--- config.mk ---
export PLATFORM = ihp-sg13g2
export DESIGN_NAME = fs_block_fetch
export DESIGN_NICKNAME = d
export VERILOG_FILES = /design/src/rtl/fs_block_fetch.sv
export SDC_FILE = /design/constraint.sdc
export NUM_CORES = 1
export LEC_CHECK = 0
export ABC_CLOCK_PERIOD_IN_PS = 4480
export BUFFER_PORTS_ARGS = -buffer_cell sg13g2_buf_2
export CAP_MARGIN = 15
export CORE_MARGIN = 24
export CORE_UTILIZATION = 51
export DETAILED_ROUTE_END_ITERATION = 10
export GPL_TIMING_DRIVEN = 0
export PLACE_DENSITY_LB_ADDON = 0.1
export SLEW_MARGIN = 10
export SYNTH_ARGS = -nofsm -noshare
export SYNTH_HDL_FRONTEND = slang
export SYNTH_SLANG_ARGS = --single-unit
--- constraint.sdc ---
create_clock -name CLOCK_50_I -period 4.48 [get_ports CLOCK_50_I]
set_input_delay 0.448 -clock CLOCK_50_I [delete_from_list [all_inputs] [get_ports CLOCK_50_I]]
set_output_delay 0.448 -clock CLOCK_50_I [all_outputs]
set_load 0.02 [all_outputs]
--- src/rtl/fs_block_fetch.sv ---
// Block fetcher: copies one BLKxBLK block of S' samples from SRAM into one half of DPRAM0,
// walking Y, U, V blocks in raster order or fetching an arbitrary block on request.
module fs_block_fetch #(
  parameter int          Y_W    = 320,
  parameter int          UV_W   = 160,
  parameter int          IMG_H  = 240,
  parameter int          BLK    = 8,
  parameter logic [17:0] Y_BASE = 18'd76800,
  parameter logic [17:0] U_BASE = 18'd153600,
  parameter logic [17:0] V_BASE = 18'd192000,
  parameter int          RD_LAT = 3,
  parameter int          DP_AW  = 7
) (
  input  logic             CLOCK_50_I,
  input  logic             Reset,
  input  logic             FS_start,
  input  logic             FS_half,
  input  logic             FS_rand,
  input  logic [1:0]       FS_req_chan,
  input  logic [4:0]       FS_req_row,
  input  logic [5:0]       FS_req_col,
  output logic             FS_busy,
  output logic             FS_done,
  output logic             FS_err,
  output logic             FS_last,
  output logic [1:0]       FS_chan,
  output logic [17:0]      SRAM_address,
  input  logic [15:0]      SRAM_read_data,
  output logic [31:0]      FS_write_data,
  output logic [DP_AW-1:0] FS_write_address,
  output logic             FS_write_enable
);

  localparam int KW = DP_AW - 1;
  localparam int LB = $clog2(BLK);
  localparam logic [6:0] Y_CBN      = 7'(Y_W / BLK);
  localparam logic [6:0] UV_CBN     = 7'(UV_W / BLK);
  localparam logic [5:0] RBN        = 6'(IMG_H / BLK);
  localparam logic [5:0] Y_CB_LAST  = 6'(Y_W / BLK - 1);
  localparam logic [5:0] UV_CB_LAST = 6'(UV_W / BLK - 1);
  localparam logic [4:0] RB_LAST    = 5'(IMG_H / BLK - 1);

  typedef enum logic [1:0] {IDLE, ISSUE, DRAIN, DONE} state_t;

  state_t          state_q, state_d;
  logic            mode_q, mode_d;
  logic            half_q, half_d;
  logic            err_q, err_d;
  logic [1:0]      chan_q, chan_d;
  logic [4:0]      row_q, row_d;
  logic [5:0]      col_q, col_d;
  logic [KW-1:0]   k_q, k_d;
  logic [KW-1:0]   wrIdx_q, wrIdx_d;
  logic [RD_LAT:0] vld_q, vld_d;
  logic [17:0]     addr_q, addr_d;
  logic [1:0]      autoChan_q, autoChan_d;
  logic [4:0]      autoRow_q, autoRow_d;
  logic [5:0]      autoCol_q, autoCol_d;

  logic            vldIn;
  logic [1:0]      selChan;
  logic [4:0]      selRow;
  logic [5:0]      selCol;
  logic            selBad;
  logic [5:0]      autoColLast;

  function automatic logic [17:0] blkAddr(input logic [1:0] ch, input logic [4:0] row,
                                          input logic [5:0] col, input logic [KW-1:0] k);
    logic [17:0] base;
    logic [17:0] pitch;
    logic [17:0] line;
    base  = (ch == 2'd0) ? Y_BASE : (ch == 2'd1) ? U_BASE : V_BASE;
    pitch = (ch == 2'd0) ? 18'(Y_W) : 18'(UV_W);
    line  = 18'(row) * 18'(BLK) + 18'(k >> LB);
    return base + line * pitch + 18'(col) * 18'(BLK) + 18'(k & KW'(BLK - 1));
  endfunction

  always_comb begin
    selChan     = FS_rand ? FS_req_chan : autoChan_q;
    selRow      = FS_rand ? FS_req_row  : autoRow_q;
    selCol      = FS_rand ? FS_req_col  : autoCol_q;
    selBad      = (selChan == 2'd3) || ({1'b0, selRow} >= RBN) ||
                  ({1'b0, selCol} >= ((selChan == 2'd0) ? Y_CBN : UV_CBN));
    autoColLast = (autoChan_q == 2'd0) ? Y_CB_LAST : UV_CB_LAST;
  end

  always_comb begin
    state_d    = state_q;
    mode_d     = mode_q;
    half_d     = half_q;
    err_d      = err_q;
    chan_d     = chan_q;
    row_d      = row_q;
    col_d      = col_q;
    k_d        = k_q;
    addr_d     = addr_q;
    autoChan_d = autoChan_q;
    autoRow_d  = autoRow_q;
    autoCol_d  = autoCol_q;
    vldIn      = 1'b0;
    wrIdx_d    = vld_q[RD_LAT] ? wrIdx_q + 1'b1 : wrIdx_q;
    unique case (state_q)
      IDLE: begin
        if (FS_start) begin
          mode_d  = FS_rand;
          half_d  = FS_half;
          chan_d  = selChan;
          row_d   = selRow;
          col_d   = selCol;
          k_d     = '0;
          wrIdx_d = '0;
          // A rejected request skips the fetch entirely and reports through FS_err.
          err_d   = FS_rand && selBad;
          state_d = (FS_rand && selBad) ? DONE : ISSUE;
        end
      end
      ISSUE: begin
        addr_d = blkAddr(chan_q, row_q, col_q, k_q);
        vldIn  = 1'b1;
        k_d    = k_q + 1'b1;
        if (&k_q) state_d = DRAIN;
      end
      DRAIN: begin
        if (vld_q[RD_LAT] && (&wrIdx_q)) state_d = DONE;
      end
      DONE: begin
        state_d = IDLE;
        if (!mode_q) begin
          if (autoCol_q == autoColLast) begin
            autoCol_d = '0;
            if (autoRow_q == RB_LAST) begin
              autoRow_d  = '0;
              autoChan_d = (autoChan_q == 2'd2) ? 2'd0 : autoChan_q + 2'd1;
            end else begin
              autoRow_d = autoRow_q + 5'd1;
            end
          end else begin
            autoCol_d = autoCol_q + 6'd1;
          end
        end
      end
      default: state_d = IDLE;
    endcase
    // Each bit of vld tracks one issued address until its SRAM data arrives.
    vld_d = {vld_q[RD_LAT-1:0], vldIn};
  end

  always_ff @(posedge CLOCK_50_I) begin
    if (Reset) begin
      state_q    <= IDLE;
      mode_q     <= 1'b0;
      half_q     <= 1'b0;
      err_q      <= 1'b0;
      chan_q     <= 2'd0;
      row_q      <= '0;
      col_q      <= '0;
      k_q        <= '0;
      wrIdx_q    <= '0;
      vld_q      <= '0;
      addr_q     <= Y_BASE;
      autoChan_q <= 2'd0;
      autoRow_q  <= '0;
      autoCol_q  <= '0;
    end else begin
      state_q    <= state_d;
      mode_q     <= mode_d;
      half_q     <= half_d;
      err_q      <= err_d;
      chan_q     <= chan_d;
      row_q      <= row_d;
      col_q      <= col_d;
      k_q        <= k_d;
      wrIdx_q    <= wrIdx_d;
      vld_q      <= vld_d;
      addr_q     <= addr_d;
      autoChan_q <= autoChan_d;
      autoRow_q  <= autoRow_d;
      autoCol_q  <= autoCol_d;
    end
  end

  assign FS_busy          = (state_q != IDLE);
  assign FS_done          = (state_q == DONE);
  assign FS_err           = FS_done && err_q;
  assign FS_last          = FS_done && !err_q && (chan_q == 2'd2) &&
                            (row_q == RB_LAST) && (col_q == UV_CB_LAST);
  assign FS_chan          = chan_q;
  assign SRAM_address     = addr_q;
  assign FS_write_enable  = vld_q[RD_LAT];
  assign FS_write_address = {half_q, wrIdx_q};
  assign FS_write_data    = {16'd0, SRAM_read_data};

endmodule
== Word-level counts from Yosys, hierarchy flattened ==
Cells that the tools add are included.
Operators by class
  mux-type cells: 22
  multipliers: 1
  equality and inequality tests: 14
  bitwise gates (word level): 1
  reductions and logical operators: 24
  order comparisons: 2
  $add $sub $neg: 9
Operators by type and width (count)
  two-way mux 6 bit: 8
  adder 18 bit: 1
  adder 18 x 3 -> 18 bit: 1
  adder 18 x 9 -> 18 bit: 1
  adder 6 x 1 -> 6 bit, second input constant: 3
  multiplier 9 x 9 -> 18 bit: 1
  two-way mux 18 bit: 1
  two-way mux 16 bit: 1
  two-way mux 2 bit: 6
  case mux 6 bit (2 select lines): 1
  AND reduction 6 bit: 2
  == test 2 bit, second input constant: 5
  == test 5 bit, second input constant: 2
  two-way mux 5 bit: 2
  adder 8 x 3 -> 9 bit: 1
  two-way mux 9 bit: 1
  logical NOT 2 bit: 4
  case mux 2 bit (4 select lines): 1
  logical AND 1 bit: 7
  == test 6 x 5 -> 1 bit, second input constant: 1
  == test 6 bit: 1
  greater-or-equal comparator 6 bit: 1
  inequality test 2 bit, second input constant: 3
  AND reduction 2 bit: 3
  other kinds (11): 15
Word-level totals
  bits in registers: 65

== Depth between registers and ports, before layout ==
Gate-level depths: netlist of the first run.
  depth in word-level cells: 9
  depth in mapped cells: 17
  mapped depth without buffers: 13

== Least setup slack after synthesis of the first run ==
OpenSTA, ideal clock, no wires.
  path kind: reg2reg
  from: register chan_q[0] (netlist: FS_chan[0])
  to: register addr_q[16] (netlist: SRAM_address[16])
  stages on the path, launching flop included: 17
  data required time: 4.361 ns
  arrival time: 1.995 ns
  slack: 2.366 ns
  path buffers: 4
  setup time: 0.119 ns
  cells stage by stage: dfrbpq_1 > buf_16 > or2_1 > buf_4 > buf_16 > buf_2 > nor2_1 > a221oi_1 > nor2_1 > nor4_1 > xor2_1 > nor2b_1 > a221oi_1 > a21o_2 > a221oi_1 > o21ai_1 > a21o_1
Between the ends
  word-level cells in the longest chain between the ends: 6
  elaborated cells between the ends (all ways): 9
  those cells by class: add/sub (3); mul (1); eq/ne (1); mux (3); reduce/logical (1)
RTL lines
  start, declared: RTL line 49  | logic [1:0] chan_q, chan_d;
  start signal, assigned: RTL line 169  | chan_q <= chan_d;
  logical NOT 2 bit or == test 2 x 1 -> 1 bit (tied branches): RTL line 72, 73
  two-way mux 9 bit or two-way mux 16 bit (tied branches): RTL line 73, 72
  multiplier 9 x 9 -> 18 bit or two-way mux 18 bit (tied branches): RTL line 75, 72
  adder 18 bit *: RTL line 75  | return base + line * pitch + 18'(col) * 18'(BLK) + 18'(k & KW'(BLK - 1));
  adder 18 x 9 -> 18 bit *: RTL line 75
  adder 18 x 3 -> 18 bit *: RTL line 75
  end signal, assigned: RTL line 175  | addr_q <= addr_d;
  end, declared: RTL line 55  | logic [17:0] addr_q, addr_d;
Every way passes the cells marked *; elsewhere a longest branch is shown, timed or not.
A chain may end at the register's enable or synchronous reset.

== Final worst setup path of the first run ==
Ends and elaborated chain as after synthesis.

==> results_dict.tcl, run 1 <==
set metrics [dict create \
    syn_area_per_cell_sq_um 13.3 \
    cts_sinks 65 \
    max_freq_ghz 0.324 \
    hold_path.class "flip-flop to flip-flop" \
    hp-start "vld_q[1]" \
    synth_cells 684 \
    area_delta_synth_final_pct 21.1 \
    syn_area_sq_um 9130 \
    crit_type "flip-flop to flip-flop" \
    grt_pass1_wl_mm 34.5 \
    p_sw_share_pct 26.2 \
    rr_startpoint "FS_chan[0]" \
    dr_total_vias 5190 \
    grt_pass1_vias 5155 \
    post-cts-setup-buffer-count 0 \
    overflow 0 \
    antenna_found_initial 0 \
    clock_skew_ns 0.00801 \
    min_period_ns 3.08 \
    synth-xor-area-share_pct 7.95 \
    dr.pass1.iters 5 \
    io_pins 98 \
    layout_commonest_cell "buf_1" \
    rsz0062_at_grt "false" \
    metal2_length_mm 11.2 \
    arrival_ns 3.31 \
    r2r-end "SRAM_address[16]" \
    max_slew_margin_pct 87.2 \
    die_y_um 182 \
    wire_per_inst_um 24.5 \
    clk_pin_slew_ns 0.03 \
    slew_violations 0 \
    setup_viol_count_final 0 \
    startpoint_type "flip-flop" \
    htree_levels 4 \
    vdd_drop_max_v 0.00303 \
    layout-drive-gt1-share_pct 11.6 \
    route.metal4.wl_mm 1.07 \
    via_per_inst 5.77 \
    grtUsageTotal_pct 9.08 \
    cts_buffers 17 \
    violations "max-fanout violations" \
    yosysWarnings 1 \
    critPathMaxFanout 8 \
    hold-path-endpoint "vld_q[2]" \
    hpwlAfterDp_mm 18.1 \
    synth_comb_area_leader "simple AND/OR/NAND/NOR gates" \
    synth_mux_area_share_pct 3.58 \
    tightest_slew_ns 0.322 \
    r2r_slack_ns 1.40 \
    seq_power_share_pct 48.8 \
    gp_congestion 0.546 \
    drv_fanout 1 \
    wl_metal3_mm 9.70 \
    synth_compound_area_share_pct 14.1 \
    drt-total-wl_mm 22.1 \
    p_int_mw 1.27 \
    ant_nets 0 \
    clkLatencyLatePin_ns 0.34 \
    final_cell_mix "buf_1, nor2_1, buf_2" \
    hold_viol 0 \
    rows 34 \
    yosysUniqueCellTypes 36 \
    combPwrFrac_pct 24.1 \
    min_path_cells 1 \
    cts_resized 0 \
    cap_violations 0 \
    synth-main-ff-cell "dfrbpq_1" \
    synth_simple_gate_area_share_pct 28.5 \
    min_period_over_period_pct 68.8 \
    remaining_drc_errors 0 \
    nets 921 \
    tap_cells 0 \
    io_buffers 63 \
    antennaDiodeCount 0 \
    power.density_nw_per_um2 155 \
    leakagePower_nw 436 \
    initial_utilization_pct 53.2 \
    drt_iter0_drc 493 \
    tns_ns 0 \
    clock_path_buffers 2 \
    seq_area_frac_synth_pct 34.9 \
    clock_power_share_pct 27.0 \
    ctsHoldBuffers 0 \
    crit_path_end_kind "flip-flop" \
    cts_root_buf "buf_4" \
    p_sw_mw 0.449 \
    coreArea_sq_um 17100 \
    die_area_sq_um 33000 \
    fin_util_pct 64.4 \
    dieWidth_um 182 \
    critPathRequiredTime_ns 4.70 \
    status "complete, but fails checks" \
    rr_worst_depth 20 \
    grt_max_degree 17 \
    ys_seq_elements 65 \
    cts_tree "done" \
]
==> power groups by stage <==
stage | clock network, mW | registers, mW | logic [mW]
floorplan | 0 | 0.852 | 0.280
CTS | 0.471 | 0.839 | 0.409
detailed placement | 0 | 0.847 | 0.407
global placement | 0 | 0.846 | 0.378
finish | 0.464 | 0.839 | 0.414
global route | 0.500 | 0.841 | 0.455
==> routing by layer <==
layer / vias to the layer above / share of wire, % / GRT usage, %
Metal5: - / 0.20 / 0
Metal4: 6 / 4.8 / 0.0941
Metal3: 204 / 44 / 14.2
Metal2: 2321 / 51 / 22.9
Metal1: 2659 / - / -
==> flip-flops by register name, summed over array words and instances (netlist names) <==
register,count
FS_chan,2
col_q,6
SRAM_address,18
autoRow_q,5
half_q,1
autoCol_q,6
vld_q,4
k_q,6
autoChan_q,2
err_q,1
state_q,2
mode_q,1
wrIdx_q,6
row_q,5
==> layout make-up <==
| class | count | area (sq um) |
|---|---|---|
| fill | 920 | 6100 |
| multi-input combinational | 499 | 4940 |
| sequential | 65 | 3180 |
| timing repair buffer | 105 | 876 |
| buffer | 95 | 858 |
| tie | 81 | 588 |
| clock buffer | 17 | 392 |
| inverter | 23 | 131 |
| clock inverter | 15 | 81.6 |
==> how the worst max path moves through the flow <==
stage                           from          endpoint  slack (ns)  cells after the start
after global placement    FS_chan[0]  SRAM_address[16]        2.10                     16
after CTS                 FS_chan[0]  SRAM_address[16]        1.45                     20
after detailed placement  FS_chan[0]  SRAM_address[16]        1.47                     20
after floorplan           FS_chan[0]  SRAM_address[16]        2.37                     16
after global routing      FS_chan[0]  SRAM_address[16]        1.18                     20
final                     FS_chan[0]  SRAM_address[16]        1.40                     20
==> cells by family after synthesis <==
logic type | Yosys count
compound gates | 127
xor+xnor | 50
buf+inv | 118
flops | 65
mux | 18
other cells | 2
simple gates | 304
==> worst max-delay path: stages, from the launching register on <==
cell and delay (ns):
dfrbpq_1 0.22, buf_16 0.10, buf_1 0.19, or2_1 0.12, buf_4 0.10, buf_16 0.07
buf_1 0.19, buf_2 0.15, buf_1 0.17, o21ai_1 0.09, a221oi_1 0.18, nor2_1 0.07
nor4_1 0.22, nor2b_1 0.24, a221oi_1 0.08, xnor2_1 0.18, inv_1 0.07, nand2_2 0.07
o21ai_1 0.18, o21ai_1 0.14, a21o_1 0.14
==> metrics by stage <==
step	std cells	hold slack (ns)	area [sq um]	total power, mW	worst slack [ns]
3_5_place_dp	868	0.249	10600	1.25	1.47
3_3_place_gp	826	0.252	10300	1.22	2.10
4_1_cts	900	0.264	11000	1.72	1.45
2_1_floorplan	763	0.246	9700	1.13	2.37
5_1_grt	900	0.266	11000	1.80	1.18
6_report	900	0.261	11000	1.72	1.40
==> synth_stat cells, drive strengths merged (3+ instances only) <==
library cell / number / area, sq um
nand3: 19 / 172
dfrbpq: 65 / 3180
nor2: 100 / 726
and2: 13 / 118
nor3: 53 / 495
nand2b: 8 / 72.6
a21oi: 44 / 399
a21o: 11 / 142
nor4: 9 / 120
nand2: 55 / 406
nand3b: 6 / 76.2
a22oi: 10 / 108
buf: 95 / 858
a221oi: 14 / 203
o21ai: 48 / 435
and3: 3 / 38.1
or2: 12 / 109
nor2b: 16 / 145
xor2: 19 / 276
mux2: 18 / 327
nand4: 6 / 65.3
xnor2: 31 / 450
inv: 23 / 131
Power figures use the tool's default switching activity.
==> run 2: changes to the inputs <==
--- a/config.mk
+++ b/config.mk
@@ -5,7 +5,7 @@
 export SDC_FILE = /design/constraint.sdc
 export NUM_CORES = 1
 export LEC_CHECK = 0
-export ABC_CLOCK_PERIOD_IN_PS = 4480
+export ABC_CLOCK_PERIOD_IN_PS = 2900
 export BUFFER_PORTS_ARGS = -buffer_cell sg13g2_buf_2
 export CAP_MARGIN = 15
 export CORE_MARGIN = 24
==> constraint.sdc (replaced) <==
create_clock -name CLOCK_50_I -period 2.9 [get_ports CLOCK_50_I]
set_input_delay 0.29 -clock CLOCK_50_I [delete_from_list [all_inputs] [get_ports CLOCK_50_I]]
set_output_delay 0.29 -clock CLOCK_50_I [all_outputs]
set_load 0.02 [all_outputs]
==> results_dict.tcl, run 2 (synthesized netlist as in run 1, its figures left out) <==
set metrics [dict create \
    crit_path_end_kind "flip-flop" \
    via_per_inst 5.77 \
    htree_levels 4 \
    p_sw_mw 0.698 \
    p_sw_share_pct 26.2 \
    dieWidth_um 182 \
    dr_total_vias 5210 \
    coreArea_sq_um 17100 \
    cap_violations 0 \
    nets 924 \
    rsz0062_at_grt "false" \
    cp-startpoint "FS_chan[0]" \
    drt_iter0_drc 551 \
    startpoint_type "flip-flop" \
    rr_startpoint "FS_chan[0]" \
    crit_type "flip-flop to flip-flop" \
    antennaDiodeCount 0 \
    hold_path.class "input pin to flip-flop" \
    min_period_ns 2.71 \
    hp-start "FS_half" \
    initial_utilization_pct 53.2 \
    die_y_um 182 \
    cts_tree "done" \
    max_freq_ghz 0.369 \
    clock_power_share_pct 27.0 \
    io_buffers 63 \
    crit_end "SRAM_address[16]" \
    clock_path_buffers 2 \
    cts_sinks 65 \
    layout-drive-gt1-share_pct 12.3 \
    gp_congestion 0.546 \
    remaining_drc_errors 0 \
    rows 34 \
    combPwrFrac_pct 24.4 \
    power.density_nw_per_um2 240 \
    drv_fanout 1 \
    slew_violations 0 \
    largest_reg_flops 18 \
    drt-total-wl_mm 22.2 \
    whs_ns 0.123 \
    clkLatencyLatePin_ns 0.34 \
    critPathRequiredTime_ns 3.13 \
    tightest_slew_ns 0.279 \
    p_int_mw 1.96 \
    dr.pass1.iters 5 \
    rr_worst_depth 20 \
    status "complete, but fails checks" \
    arrival_ns 2.93 \
    cts_buffers 17 \
    r2r_slack_ns 0.19 \
    grt_max_degree 17 \
    clk_pin_slew_ns 0.03 \
    hold_viol 0 \
    tns_ns 0 \
    area_delta_synth_final_pct 21.6 \
    seq_power_share_pct 48.7 \
    violations "max-fanout violations" \
    antenna_found_initial 0 \
    critPathMaxFanout 8 \
    ant_nets 0 \
    setup_viol_count_final 0 \
    overflow 0 \
    leakagePower_nw 434 \
    grtUsageTotal_pct 9.08 \
    min_period_over_period_pct 93.4 \
    vdd_drop_max_v 0.00474 \
    min_path_cells 3 \
    final_cell_mix "buf_1, nor2_1, buf_2" \
    tap_cells 0 \
    io_pins 98 \
    layout_commonest_cell "buf_1" \
    wire_per_inst_um 24.5 \
    cts_root_buf "buf_4" \
    max_slew_margin_pct 88.9 \
    grt_pass1_wl_mm 34.5 \
    hpwlAfterDp_mm 18.1 \
    clock_skew_ns 0.00824 \
    power.total_mw 2.66 \
    die_area_sq_um 33000 \
    r2r-end "SRAM_address[16]" \
    grt_pass1_vias 5161 \
]
-- run 2: cell types whose count changed in the layout (fill, tap and decap cells not counted), sizes merged --
cell and change:
buf +3
-- run 2: critical path: stages (launching register included) --
cell	delay (ns)
dfrbpq_1	0.22
buf_16	0.10
buf_2	0.13
or2_1	0.10
buf_4	0.10
buf_16	0.07
buf_2	0.13
buf_2	0.12
buf_2	0.13
o21ai_1	0.08
a221oi_1	0.19
nor2_1	0.08
nor4_2	0.14
nor2b_2	0.19
a221oi_1	0.06
xnor2_1	0.18
inv_1	0.07
nand2_2	0.07
o21ai_1	0.16
o21ai_1	0.13
a21o_1	0.14
-- run 2: metal layers --
layer | track usage, % | routed length (um) | up-vias
Metal5 | 0 | 29 | -
Metal1 | - | - | 2667
Metal3 | 14.2 | 9750 | 188
Metal2 | 22.9 | 11400 | 2348
Metal4 | 0.0941 | 1030 | 7
-- run 2: cell type report --
type,count,area (sq um)
Tie cell,81,588
Fill cell,915,6050
Inverter,23,131
Timing Repair Buffer,108,905
Sequential cell,65,3180
Clock inverter,15,81.6
Buffer,95,858
Clock buffer,17,392
Multi-Input combinational cell,499,4960
-- run 2: per-stage QoR --
| step | cells | util (%) | area, sq um | setup slack (ns) |
|---|---|---|---|---|
| after global placement | 826 | 59.9 | 10300 | 0.516 |
| final | 903 | 64.7 | 11100 | 0.192 |
| after detailed placement | 868 | 61.7 | 10600 | -0.107 |
| after floorplan | 763 | - | 9700 | 0.786 |
| after CTS | 901 | 64.5 | 11100 | 0.00152 |
| after global routing | 903 | 64.7 | 11100 | 0.00598 |
-- run 2: what timing repair did --
| item | CTS | global route |
|---|---|---|
| setup buffers | 1 | 2 |
| setup endpoints to repair | 1 | 4 |
| hold buffers | 0 | 0 |
| resized for setup | 2 | 4 |
| pin swaps | 1 | 2 |
-- run 2: how the worst min path moves through the flow --
stage | endpoint | slack (ns)
6_report | half_q | 0.12
5_1_grt | half_q | 0.11
2_1_floorplan | vld_q[1] | 0.25
4_1_cts | half_q | 0.11
3_5_place_dp | vld_q[2] | 0.25
3_3_place_gp | vld_q[1] | 0.25
-- run 2: power groups by stage --
stage	clock network, mW	registers (mW)	logic [mW]
4_1_cts	0.727	1.30	0.635
6_report	0.719	1.30	0.649
2_1_floorplan	0	1.32	0.433
3_3_place_gp	0	1.31	0.584
3_5_place_dp	0	1.31	0.629
5_1_grt	0.773	1.30	0.713
==> run 3: changes to the inputs <==
--- a/config.mk
+++ b/config.mk
@@ -8,8 +8,10 @@
 export ABC_CLOCK_PERIOD_IN_PS = 2900
 export BUFFER_PORTS_ARGS = -buffer_cell sg13g2_buf_2
 export CAP_MARGIN = 15
+export CORE_ASPECT_RATIO = 1.75
 export CORE_MARGIN = 24
 export CORE_UTILIZATION = 51
+export CTS_CLUSTER_DIAMETER = 150
 export DETAILED_ROUTE_END_ITERATION = 10
 export GPL_TIMING_DRIVEN = 0
 export PLACE_DENSITY_LB_ADDON = 0.1
==> results_dict.tcl, run 3 (synthesized netlist as in run 1, its figures left out) <==
set metrics [dict create \
    drv_fanout 1 \
    nets 925 \
    drt_iter0_drc 426 \
    cts_sinks 65 \
    p_int_mw 2.38 \
    gp_congestion 0.587 \
    initial_utilization_pct 52.1 \
    remaining_drc_errors 0 \
    post-place-ws_ns -0.334 \
    dr.pass1.iters 5 \
    startpoint_type "flip-flop" \
    p_sw_mw 0.761 \
    setup_viol_count_final 0 \
    cts_buffers 17 \
    via_per_inst 5.82 \
    p_sw_share_pct 24.2 \
    final_cell_mix "buf_1, nor2_1, buf_2" \
    fillerInstances 973 \
    min_period_ns 2.65 \
    die_area_sq_um 33500 \
    antenna_found_initial 0 \
    status "complete, but fails checks" \
    largest_reg_flops 18 \
    rsz0062_at_grt "false" \
    area_delta_synth_final_pct 25.7 \
    combPwrFrac_pct 21.1 \
    hold_viol 0 \
    stdcell_count 904 \
    grtUsageTotal_pct 9.31 \
    die_y_um 225 \
    grt_pass1_vias 4978 \
    cts_root_buf "buf_8" \
    coreArea_sq_um 17500 \
    htree_levels 4 \
    antennaDiodeCount 0 \
    max_slew_margin_pct 87.7 \
    vdd_drop_max_v 0.00235 \
    power.density_nw_per_um2 274 \
    drt-total-wl_mm 22.7 \
    cts_tree "done" \
    violations "max-fanout violations" \
    seq_power_share_pct 41.4 \
    dieWidth_um 149 \
    io_buffers 63 \
    clock_skew_ns 0.00676 \
    arrival_ns 2.83 \
    leakagePower_nw 434 \
    slew_violations 0 \
    grt_max_degree 17 \
    dr_total_vias 5261 \
    rows 46 \
    power.total_mw 3.14 \
    clock_path_buffers 2 \
    clk_pin_slew_ns 0.03 \
    clkLatencyLatePin_ns 0.29 \
    critPathRequiredTime_ns 3.08 \
    max_freq_ghz 0.378 \
    placed_cells 868 \
    min_period_over_period_pct 91.3 \
    critPathMaxFanout 8 \
    fin_util_pct 65.5 \
    r2r_slack_ns 0.25 \
    cap_violations 0 \
    whs_ns 0.177 \
    ant_nets 0 \
    layout-drive-gt1-share_pct 12.3 \
    overflow 0 \
    tap_cells 0 \
    grt_pass1_wl_mm 34.2 \
    crit_type "flip-flop to flip-flop" \
    hold_path.class "input pin to flip-flop" \
    layout_setup_ws_ns 0.253 \
    clock_power_share_pct 37.5 \
    wire_per_inst_um 25.1 \
    layout_commonest_cell "buf_1" \
    hpwlAfterDp_mm 18.8 \
    crit_path_end_kind "flip-flop" \
    io_pins 98 \
    tightest_slew_ns 0.307 \
]
## run 3: cell types whose count changed in the layout (fill, tap and decap cells not counted), sizes merged
cell	before	now
buf	220	221
## run 3: area by class of cell
class	instances	area [sq um]	share of cell area [%]
Clock inverter	15	81.6	0.712
Sequential cell	65	3180	27.8
Multi-Input combinational cell	499	4960	43.2
Timing Repair Buffer	109	922	8.03
Tie cell	81	588	5.12
Clock buffer	17	749	6.53
Buffer	95	858	7.48
Inverter	23	131	1.14
## run 3: what timing repair did
item | in CTS | in global routing
pin swaps | 2 | 4
hold endpoints to repair | 0 | 0
hold buffers | 0 | 0
endpoints found under the setup margin | 4 | 4
setup buffers | 2 | 2
resized for setup | 3 | 6
## run 3: final timing paths
check | start | depth (start not counted) | endpoint
worst max-delay path | FS_chan[0] | 19 | SRAM_address[16]
worst min-delay path | FS_half | 3 | half_q
worst max register to register | FS_chan[0] | 19 | SRAM_address[16]
worst min register to register | vld_q[2] | 1 | vld_q[3]
## run 3: critical path: stages (launching register included)
cell,delay [ns]
dfrbpq_1,0.22
buf_16,0.10
buf_4,0.12
or2_1,0.09
buf_4,0.11
buf_16,0.08
buf_4,0.11
buf_2,0.11
buf_2,0.13
buf_1,0.14
buf_1,0.24
nor3_1,0.10
o21ai_1,0.11
o21ai_1,0.06
and2_1,0.12
xor2_1,0.12
xnor2_1,0.14
o21ai_1,0.15
o21ai_1,0.15
a21o_1,0.14
## run 3: power by group through the flow
| stage | Sequential (mW) | Clock, mW | Combinational (mW) |
|---|---|---|---|
| final | 1.30 | 1.18 | 0.663 |
| after global routing | 1.30 | 1.24 | 0.725 |
| after CTS | 1.30 | 1.20 | 0.649 |
| after detailed placement | 1.31 | 0 | 0.640 |
| after global placement | 1.31 | 0 | 0.596 |
| after floorplan | 1.32 | 0 | 0.433 |
## run 3: per-stage QoR
| stage | TNS (ns) | instance area [sq um] |
|---|---|---|
| floorplan | 0 | 9700 |
| global placement | 0 | 10300 |
| detailed placement | -0.456 | 10600 |
| CTS | 0 | 11400 |
| global route | 0 | 11500 |
| finish | 0 | 11500 |
## run 3: per-layer routing
metal	part of all wire [%]	routed length, um	track usage (%)	up-vias
Metal4	12	2810	2.40	2
Metal1	-	-	-	2676
Metal5	0.071	16	0	-
Metal3	36	8150	11.7	300
Metal2	52	11700	24.7	2283
